[config.mk]
export PLATFORM = ihp-sg13g2
export DESIGN_NAME = cfg_space_arbiter
export DESIGN_NICKNAME = d
export VERILOG_FILES = /design/src/rtl/cfg_arb_pkg.sv /design/src/rtl/rr_arb2.sv /design/src/rtl/cfg_space_arbiter.sv
export SDC_FILE = /design/constraint.sdc
export NUM_CORES = 1
export LEC_CHECK = 0
export ABC_AREA = 1
export BUFFER_PORTS_ARGS = -buffer_cell sg13g2_buf_2
export CAP_MARGIN = 0
export CORE_ASPECT_RATIO = 1.75
export CORE_MARGIN = 20
export CORE_UTILIZATION = 45
export DETAILED_ROUTE_END_ITERATION = 6
export GPL_TIMING_DRIVEN = 0
export PLACE_DENSITY = 0.72
export SYNTH_ARGS = -nofsm -noshare
export SYNTH_HDL_FRONTEND = slang
export SYNTH_SLANG_ARGS = --single-unit
[constraint.sdc]
create_clock -name sb_clk -period 1 [get_ports sb_clk]
set_input_delay 0.1 -clock sb_clk [delete_from_list [all_inputs] [get_ports sb_clk]]
set_output_delay 0.1 -clock sb_clk [all_outputs]
set_load 0.005 [all_outputs]
[src/rtl/cfg_arb_pkg.sv]
// Shared types and default widths for the config-space arbiter.
// The FSM state enum lives here so the arbiter and any monitors agree on the encoding.
package cfg_arb_pkg;

  localparam int DEF_ADDR_W = 8;
  localparam int DEF_DATA_W = 32;
  localparam int CNT_W      = 4;

  typedef enum logic [1:0] {
    IDLE    = 2'd0,
    ISSUE   = 2'd1,
    WAIT_RD = 2'd2,
    RESP    = 2'd3
  } arb_state_t;

endpackage

[src/rtl/rr_arb2.sv]
// Two-input round-robin grant: a lone requester always wins, and on a tie
// the requester that was not granted last wins.
module rr_arb2 (
  input  logic [1:0] req,
  input  logic       last_grant,
  output logic [1:0] gnt
);

  assign gnt[0] = req[0] & (~req[1] | last_grant);
  assign gnt[1] = req[1] & (~req[0] | ~last_grant);

endmodule

[src/rtl/cfg_space_arbiter.sv]
// Arbitrates sideband (req0) and logical-layer FSM (req1) accesses onto a single
// config-space port with fixed-latency reads.
module cfg_space_arbiter
  import cfg_arb_pkg::*;
#(
  parameter int ADDR_W = DEF_ADDR_W,
  parameter int DATA_W = DEF_DATA_W,
  parameter int RD_LAT = 2
) (
  input  logic              sb_clk,
  input  logic              rst,
  input  logic              req0_valid,
  input  logic              req0_write,
  input  logic [ADDR_W-1:0] req0_addr,
  input  logic [DATA_W-1:0] req0_wdata,
  output logic              req0_ready,
  output logic              req0_rvalid,
  output logic [DATA_W-1:0] req0_rdata,
  input  logic              req1_valid,
  input  logic              req1_write,
  input  logic [ADDR_W-1:0] req1_addr,
  input  logic [DATA_W-1:0] req1_wdata,
  output logic              req1_ready,
  output logic              req1_rvalid,
  output logic [DATA_W-1:0] req1_rdata,
  output logic              c_read,
  output logic              c_write,
  output logic [ADDR_W-1:0] c_address,
  output logic [DATA_W-1:0] c_data_in,
  input  logic [DATA_W-1:0] c_data_out,
  output logic              busy
);

  // WAIT_RD always spends one cycle, then counts RD_LAT-1 more before sampling.
  localparam logic [CNT_W-1:0] LAST_CNT = CNT_W'(RD_LAT - 1);

  arb_state_t       state;
  logic             wr_q;
  logic             owner;
  logic             last_grant;
  logic [CNT_W-1:0] rd_cnt;
  logic [1:0]       gnt;
  logic             accept;

  rr_arb2 u_rr_arb2 (
    .req        ({req1_valid, req0_valid}),
    .last_grant (last_grant),
    .gnt        (gnt)
  );

  assign req0_ready = (state == IDLE) & gnt[0];
  assign req1_ready = (state == IDLE) & gnt[1];
  assign accept     = req0_ready | req1_ready;
  assign busy       = (state != IDLE);

  always_ff @(posedge sb_clk) begin
    if (rst) begin
      state       <= IDLE;
      wr_q        <= 1'b0;
      owner       <= 1'b0;
      last_grant  <= 1'b1;
      rd_cnt      <= '0;
      c_read      <= 1'b0;
      c_write     <= 1'b0;
      c_address   <= '0;
      c_data_in   <= '0;
      req0_rvalid <= 1'b0;
      req1_rvalid <= 1'b0;
      req0_rdata  <= '0;
      req1_rdata  <= '0;
    end else begin
      // NOTE: strobes and rvalid default low every cycle, so each set below is a
      // one-cycle pulse; non-blocking assignments keep all registers updating together.
      c_read      <= 1'b0;
      c_write     <= 1'b0;
      req0_rvalid <= 1'b0;
      req1_rvalid <= 1'b0;
      case (state)
        IDLE: begin
          if (accept) begin
            owner      <= gnt[1];
            last_grant <= gnt[1];
            wr_q       <= gnt[1] ? req1_write : req0_write;
            c_write    <= gnt[1] ? req1_write : req0_write;
            c_read     <= gnt[1] ? ~req1_write : ~req0_write;
            c_address  <= gnt[1] ? req1_addr : req0_addr;
            c_data_in  <= gnt[1] ? req1_wdata : req0_wdata;
            state      <= ISSUE;
          end
        end
        ISSUE: begin
          rd_cnt <= '0;
          state  <= wr_q ? IDLE : WAIT_RD;
        end
        WAIT_RD: begin
          if (rd_cnt == LAST_CNT) begin
            if (owner) begin
              req1_rdata  <= c_data_out;
              req1_rvalid <= 1'b1;
            end else begin
              req0_rdata  <= c_data_out;
              req0_rvalid <= 1'b1;
            end
            state <= RESP;
          end else begin
            rd_cnt <= rd_cnt + CNT_W'(1);
          end
        end
        RESP:    state <= IDLE;
        default: state <= IDLE;
      endcase
    end
  end

endmodule

; ---- Word level (Yosys, flattened, before mapping)
; Index checks and enable logic that the tools add are counted.
[totals]
ff_bits = 117
latch_bits = 0
word_cells = 60
out_inout_bits = 111
mem_count = 0
inputBits = 118
mem_bits_rw = 0
rom_bits = 0
[classes]
n_mul = 0
n_bitwise = 17
reduce_logical = 10
n_addsub = 1
order_cmp = 0
n_eq_ne = 7
div_mod_pow = 0
muxes = 12
n_shift = 0
[op_table]
columns = operator, n
row1 = 32-bit 2-to-1 mux, 1
row2 = 1-bit NOT, 10
row3 = 8-bit 2-to-1 mux, 1
row4 = 2-bit one-hot mux with 4 select lines, 1
row5 = 4-bit one-hot mux with 2 select lines, 1
row6 = 2-bit 2-to-1 mux, 3
row7 = "2-bit != test, second input constant", 3
row8 = 2-bit AND reduction, 3
row9 = 3-bit AND reduction, 2
row10 = 3-bit OR reduction, 2
row11 = "4-bit by 1-bit adder with 4-bit output, second input constant", 1
row12 = 1-bit AND, 4
row13 = "2-bit equality test, second input constant", 2
row14 = "4-bit by 1-bit equality test with 1-bit output, second input constant", 1
row15 = 1-bit 2-to-1 mux, 4
row16 = 4-bit 2-to-1 mux, 1
row17 = 2-bit nonzero test, 2
row18 = 1-bit bitwise OR, 3
row19 = "2-bit by 1-bit equality test with 1-bit output, second input constant", 1
row20 = 2-bit zero test, 1

; ---- Logic depth before layout (Yosys ltp)
; Gate-level depths: netlist of the first run.
[logic_depth]
ltp_word = 7
ltp_mapped = 10
ltp_nobuf = 7

; ---- Modules after synthesis
; Synthesis of the first run repeated with hierarchy kept, for this count alone.
[hier_totals]
cells_unflattened = 695
area_unflattened_um2 = 10576.1
[modules_own_cells]
columns = module, seq_area_each_um2, cells_each, n_inst, area_each_um2
row1 = cfg_space_arbiter, 5731.7, 690, 1, 10530.8
row2 = rr_arb2, 0.0, 5, 1, 45.4

; ---- Worst setup path before layout of the first run
; OpenSTA, ideal clock, no wires.
[synth_path]
kind = reg-to-reg
startpoint = reg state[1]
endpoint = reg req0_rdata[27]
t_arrival_ns = 0.809
setup_slack_ns = 0.071
synth_period_minus_slack_ns = 0.929
path_stages_with_launch = 8
path_buffers = 2
cell_sequence = dfrbpq_1 -> nor2b_2 -> buf_8 -> nand2_2 -> nor2_2 -> buf_8 -> nor2_2 -> nor2_2
[synth_between]
elab_chain_cells = 2
[synth_rtl]
columns = element, line_no
row1 = "start, declared", cfg_space_arbiter.sv:37  ; arb_state_t state;
row2 = "start signal, assigned", cfg_space_arbiter.sv:93  ; state <= wr_q ? IDLE : WAIT_RD;
row3 = 2-bit equality test, cfg_space_arbiter.sv:78  ; case (state)
row4 = 3-bit AND reduction (no line), n/a
row5 = "end signal, assigned", cfg_space_arbiter.sv:101  ; req0_rdata <= c_data_out;
row6 = "end, declared", cfg_space_arbiter.sv:18  ; output logic [DATA_W-1:0] req0_rdata,
; No other way between the ends.
; A chain may end at the register's enable or synchronous reset.

; ---- Worst setup path after layout of the first run
[layout_path]
startpoint = reg rd_cnt[1]
endpoint = reg req1_rdata[28]
[layout_between]
elab_chain_cells = 2
[layout_rtl]
columns = element, line_no
row1 = "start, declared", cfg_space_arbiter.sv:41  ; logic [CNT_W-1:0] rd_cnt;
row2 = "start signal, assigned", cfg_space_arbiter.sv:106  ; rd_cnt <= rd_cnt + CNT_W'(1);
row3 = 4-bit by 1-bit equality test with 1-bit output, cfg_space_arbiter.sv:96  ; if (rd_cnt == LAST_CNT) begin
row4 = 3-bit AND reduction (no line), n/a
row5 = "end signal, assigned", cfg_space_arbiter.sv:98  ; req1_rdata <= c_data_out;
row6 = "end, declared", cfg_space_arbiter.sv:25  ; output logic [DATA_W-1:0] req1_rdata,
; No other way between the ends.

==> flow_metrics.env, run 1 <==
export IMPL_dp_hpwl_um=25800
export IMPL_setup_ws_ns=-0.202
export IMPL_peakVddDrop_uv=19000
export IMPL_mostFrequentLayoutCell="buf_2"
export IMPL_holdPathStages=5
export IMPL_clk_pin_slew_ns=0.03
export IMPL_synth_compound_area_share_pct=0.709
export IMPL_drt_wl_total_um=40700
export IMPL_cp_start_kind="flip-flop"
export IMPL_syn_to_final_growth_pct=67.8
export IMPL_core_area_mm2=0.0268
export IMPL_start_util_pct=45.9
export IMPL_grt_max_degree=17
export IMPL_track_usage_pct=11.5
export IMPL_dieHeight_um=259
export IMPL_rrSetupSlack_ns=-0.20
export IMPL_grt_pass1_wl_um=53700
export IMPL_yosysSeqAreaShare_pct=46.6
export IMPL_drv_fanout=1
export IMPL_first_pass_iters=5
export IMPL_worst_r2r_cell_count=12
export IMPL_gp_congestion=0.607
export IMPL_drv_cap=0
export IMPL_required_ns=1.26
export IMPL_hold_viol=0
export IMPL_nets=1517
export IMPL_antenna_found_initial=0
export IMPL_ios=229
export IMPL_synth_comb_area_leader="simple AND/OR/NAND/NOR gates"
export IMPL_final_cell_area_mm2=0.0206
export IMPL_multi_input_area_mm2=0.00556
export IMPL_p_leak_nw=627
export IMPL_skew_ns=0.00480
export IMPL_hold_path_class="primary input to flip-flop"
export IMPL_violations="max-fanout violations, negative setup slack"
export IMPL_r2r_start="rd_cnt[1]$_SDFFE_PP0P_"
export IMPL_wl_metal2_um=20500
export IMPL_die_area_mm2=0.0426
export IMPL_n_antenna_cell=0
export IMPL_avgRoutedWirePerCell_um=28.9
export IMPL_cts_buffers=49
export IMPL_status="complete, but fails checks"
export IMPL_syn_area_per_cell_um2=14.3
export IMPL_vias=7675
export IMPL_yosys_register_bits=117
export IMPL_yosys_area_top_type_share_pct=46.6
export IMPL_nWellTaps=0
export IMPL_die_x_um=165
export IMPL_yosys_area_top_type="dfrbpq_1"
export IMPL_cp_max_fo=8
export IMPL_holdWs_ns=0.0358
export IMPL_cp_arrival_ns=1.46
export IMPL_slew_headroom_pct=87.8
export IMPL_worstSetupPathType="flip-flop to flip-flop"
export IMPL_ys_warn_count=1
export IMPL_final_antenna_net_count=0
export IMPL_tns_ns=-14.80
export IMPL_endpoint="req1_rdata[28]$_SDFFE_PP0P_"
export IMPL_synth_cells=862
export IMPL_ys_types=22
export IMPL_setup_viol=114
export IMPL_drive_gt1_share_pct=43.8
export IMPL_port_buffers=227
export IMPL_route_metal4_wl_um=3490
export IMPL_first_iter_violations=445
export IMPL_r2r_end="req1_rdata[28]$_SDFFE_PP0P_"
export IMPL_synth_xor_area_share_pct=0
export IMPL_num_fill_cells=1068
export IMPL_cts_sinks=117
export IMPL_regArea_mm2=0.00574
export IMPL_fin_util_pct=77.0
export IMPL_clk_path_buf_depth=3
export IMPL_rsz0062_at_grt="yes"
export IMPL_cts_tree="done"
export IMPL_post_route_drc_count=0
export IMPL_end_kind="flip-flop"
export IMPL_fin_crit_ns=1.20
export IMPL_max_freq_ghz=0.832
export IMPL_final_cell_mix="258 x buf_2, 143 x nand2_1, 142 x nor2_2, 117 x tiehi, 110 x dfrbpq_1"
export IMPL_place_area_mm2=0.0156
export IMPL_fin_crit_sh_pct=120
export IMPL_grt_pass1_vias=7307
export IMPL_syn_area_mm2=0.0123
export IMPL_cts_htree_levels=5
export IMPL_startpoint="rd_cnt[1]$_SDFFE_PP0P_"
export IMPL_ys_top_cells_by_area="dfrbpq_1 47%, nor2_2 11%, nand2_1 9.7%"
export IMPL_yosys_area_share_simple_pct=42.7
export IMPL_root_buffer="buf_8"
export IMPL_synthMuxAreaShare_pct=0
export IMPL_grt_overflow_total=0
export IMPL_wl_metal3_um=16700
export IMPL_num_rows=57
export IMPL_hold_path_startpoint="c_data_out[7]"
export IMPL_routed_via_density=5.45
export IMPL_clk_latency_ns=0.37
export IMPL_finalPower_mw=21.9
export IMPL_worstMarginPinSlew_ns=0.306
export IMPL_drv_slew=0
export IMPL_p_per_area_mw_per_mm2=1060
report_power, final:
group          internal, mW  switching [mW]  total [mW]
Sequential             7.31           0.235        7.55
Clock                  4.77            1.98        6.75
Combinational          4.52            3.11        7.63
registers in the layout, indices dropped and copies added, names as in the netlist:
register	cells
req1_rdata	32
rd_cnt	4
owner	1
wr_q	1
last_grant	1
state	2
c_read	1
req0_rvalid	1
c_write	1
c_data_in	32
req0_rdata	32
req1_rvalid	1
c_address	8
cell families after synthesis:
kind of cell,Yosys count
buffers and inverters,153
other,1
DFF,117
AOI/OAI and AO/OA,9
and+or+nand+nor,582
through the flow:
step | instances | worst slack, ns
4_1_cts | 1383 | -0.243
3_5_place_dp | 1266 | -0.477
6_report | 1408 | -0.202
2_1_floorplan | 978 | 0.0711
3_3_place_gp | 1205 | -0.145
5_1_grt | 1408 | -0.262
metal layers:
metal   GRT usage [%]  up-vias  share of wire (%)
Metal3           17.2      399                 41
Metal2           29.2     3515                 50
Metal1              -     3750                  -
Metal4          0.941       11                8.6
Metal5              0        -              0.083
critical path, stage by stage (launching register included):
cell and delay [ns]:
dfrbpq_2 0.19, inv_4 0.03, nand2_2 0.05, nor2_2 0.08, buf_8 0.09, buf_16 0.08
buf_16 0.08, buf_16 0.06, buf_16 0.07, buf_1 0.07, nand4_1 0.17, nand2_1 0.08
nor2_2 0.03
Yosys cell counts:
cell type,n
dfrbpq_1,117
nor2_1,54
nand4_1,66
nand3_1,45
inv_2,2
buf_2,26
nor2b_1,121
buf_1,24
inv_1,86
nand2_1,165
buf_4,3
a21oi_2,1
o21ai_1,2
nor3_2,1
nor2_2,124
nor2b_2,1
nand2_2,2
a21oi_1,6
tiehi,1
nor3_1,2
nand2b_1,1
buf_8,12
how the worst min path moves through the flow:
stage                     slack [ns]                          end
after floorplan                 0.25           owner$_SDFFE_PP0P_
after global placement          0.30            wr_q$_SDFFE_PP0P_
after detailed placement        0.30            wr_q$_SDFFE_PP0P_
after CTS                      0.004  req0_rdata[30]$_SDFFE_PP0P_
after global routing            0.03   req1_rdata[7]$_SDFFE_PP0P_
final                           0.04   req1_rdata[7]$_SDFFE_PP0P_
cell type report:
type	count	area share (%)
plain buffers	57	6.23
clock inverters	11	0.290
multi-input cells	591	27.0
repair buffers	378	24.7
clock buffers	49	7.29
inverters	88	2.55
flip-flops and latches	117	27.9
tie cells	117	4.12
timing repair:
item                       4_1_cts  5_1_grt
pin swaps                       22       82
gates resized for setup        221      135
setup buffers                   59       39
hold endpoints to repair         5        0
setup endpoints to repair      114      115
hold buffers                     4        0
(Power assumes the default switching activity.)
==> run 2, diff against run 1 <==
--- a/config.mk
+++ b/config.mk
@@ -14,6 +14,7 @@
 export DETAILED_ROUTE_END_ITERATION = 6
 export GPL_TIMING_DRIVEN = 0
 export PLACE_DENSITY = 0.72
+export RECOVER_POWER = 50
 export SYNTH_ARGS = -nofsm -noshare
 export SYNTH_HDL_FRONTEND = slang
 export SYNTH_SLANG_ARGS = --single-unit
==> flow_metrics.env, run 2 (synthesis results as in run 1) <==
export IMPL_core_area_mm2=0.0268
export IMPL_grt_max_degree=17
export IMPL_pwr_share_clk_pct=30.9
export IMPL_violations="max-fanout violations, negative setup slack"
export IMPL_preCtsSetupSlack_ns=-0.477
export IMPL_ios=229
export IMPL_track_usage_pct=11.5
export IMPL_finalPower_mw=21.8
export IMPL_combinationalPowerShare_pct=34.5
export IMPL_peakVddDrop_uv=19000
export IMPL_worstMarginPinSlew_ns=0.306
export IMPL_nets=1517
export IMPL_end_kind="flip-flop"
export IMPL_port_buffers=227
export IMPL_hold_viol=0
export IMPL_root_buffer="buf_8"
export IMPL_clk_path_buf_depth=3
export IMPL_worstSetupPathType="flip-flop to flip-flop"
export IMPL_dp_cells=1266
export IMPL_p_leak_nw=625
export IMPL_avgRoutedWirePerCell_um=28.9
export IMPL_wl_metal2_um=20300
export IMPL_routed_via_density=5.45
export IMPL_whs_endpoint="req1_rdata[7]$_SDFFE_PP0P_"
export IMPL_fin_crit_ns=1.19
export IMPL_cp_start_kind="flip-flop"
export IMPL_drv_fanout=1
export IMPL_die_x_um=165
export IMPL_route_metal4_wl_um=3620
export IMPL_cp_arrival_ns=1.45
export IMPL_holdPathStages=5
export IMPL_slew_headroom_pct=87.8
export IMPL_num_rows=57
export IMPL_largestRegisters="c_data_in (32), req0_rdata (32), req1_rdata (32)"
export IMPL_cp_max_fo=8
export IMPL_mostFrequentLayoutCell="buf_2"
export IMPL_syn_to_final_growth_pct=67.0
export IMPL_grt_overflow_total=0
export IMPL_switchingPower_mw=5.31
export IMPL_drv_slew=0
export IMPL_wl_metal3_um=16700
export IMPL_hold_path_class="primary input to flip-flop"
export IMPL_drt_wl_total_um=40700
export IMPL_drive_gt1_share_pct=39.8
export IMPL_final_cell_mix="202 x buf_2, 143 x nand2_1, 142 x nor2_2, 125 x buf_1, 117 x tiehi"
export IMPL_gp_congestion=0.607
export IMPL_holdWs_ns=0.0400
export IMPL_r2r_end="req1_rdata[28]$_SDFFE_PP0P_"
export IMPL_fin_util_pct=76.6
export IMPL_required_ns=1.25
export IMPL_cts_buffers=49
export IMPL_die_area_mm2=0.0426
export IMPL_setup_ws_ns=-0.195
export IMPL_p_per_area_mw_per_mm2=1060
export IMPL_vias=7677
export IMPL_skew_ns=0.00548
export IMPL_drv_cap=0
export IMPL_top_layer_used="Metal5"
export IMPL_fin_crit_sh_pct=119
export IMPL_clk_latency_ns=0.37
export IMPL_first_iter_violations=472
export IMPL_worst_r2r_cell_count=12
export IMPL_place_area_mm2=0.0156
export IMPL_n_antenna_cell=0
export IMPL_swShare_pct=24.4
export IMPL_post_route_drc_count=0
export IMPL_grt_pass1_wl_um=53700
export IMPL_rrSetupSlack_ns=-0.19
export IMPL_status="complete, but fails checks"
export IMPL_final_cell_area_mm2=0.0205
export IMPL_nWellTaps=0
export IMPL_grt_pass1_vias=7307
export IMPL_p_seq_share_pct=34.6
export IMPL_finalNonFillerCells=1408
export IMPL_setup_viol=114
export IMPL_r2r_start="rd_cnt[1]$_SDFFE_PP0P_"
export IMPL_antenna_found_initial=0
export IMPL_dp_hpwl_um=25800
export IMPL_rsz0062_at_grt="yes"
export IMPL_intPower_mw=16.5
export IMPL_cts_htree_levels=5
export IMPL_tns_ns=-14.63
export IMPL_hold_path_startpoint="c_data_out[7]"
export IMPL_cts_tree="done"
export IMPL_dieHeight_um=259
export IMPL_cts_sinks=117
export IMPL_final_antenna_net_count=0
export IMPL_first_pass_iters=5
export IMPL_clk_pin_slew_ns=0.03
export IMPL_max_freq_ghz=0.837
export IMPL_start_util_pct=45.9
run 2: cell type report:
cell class	instances	area [um2]
Multi-Input combinational cell	591	5560
Tie cell	117	849
Fill cell	1095	6270
Clock inverter	11	59.9
Inverter	88	526
Clock buffer	49	1500
Buffer	57	1280
Sequential cell	117	5740
Timing Repair Buffer	378	4990
run 2: power by group through the flow:
stage	clock network (mW)	registers [mW]	logic [mW]
final	6.74	7.54	7.52
after global routing	7.02	7.59	8.01
after CTS	6.74	7.55	6.51
after detailed placement	0	7.59	4.03
after global placement	0	7.55	3.72
after floorplan	0	7.56	2.44
run 2: timing repair:
action / CTS / global route
hold buffers: 4 / 0
gates resized for setup: 221 / 135
setup buffers: 59 / 39
gates cloned: 0 / 0
pin swaps: 22 / 82
hold endpoints to repair: 5 / 0
setup endpoints to repair: 114 / 115
run 2: per-layer routing:
layer   up-vias  track usage (%)
Metal3      428             17.2
Metal1     3748                -
Metal4        6            0.941
Metal5        -                0
Metal2     3495             29.2
run 2: how the worst max path moves through the flow:
stage / end / cells past startpoint / startpoint
2_1_floorplan: req0_rdata[27]$_SDFFE_PP0P_ / 7 / state[1]$_SDFFE_PP0P_
3_3_place_gp: req0_rdata[31]$_SDFFE_PP0P_ / 7 / rd_cnt[0]$_SDFFE_PP0P_
3_5_place_dp: req0_rdata[31]$_SDFFE_PP0P_ / 9 / rd_cnt[0]$_SDFFE_PP0P_
4_1_cts: req1_ready / 8 / state[0]$_SDFFE_PP0P_
5_1_grt: req0_rdata[10]$_SDFFE_PP0P_ / 11 / rd_cnt[1]$_SDFFE_PP0P_
6_report: req1_rdata[28]$_SDFFE_PP0P_ / 12 / rd_cnt[1]$_SDFFE_PP0P_
run 2: critical path, cell delays in order (launching register included):
cell and delay, ns:
dfrbpq_2 0.19, inv_4 0.03, nand2_2 0.05, nor2_2 0.08
buf_8 0.10, buf_16 0.08, buf_16 0.08, buf_16 0.06
buf_16 0.07, buf_1 0.07, nand4_1 0.16, nand2_1 0.08
nor2_2 0.03
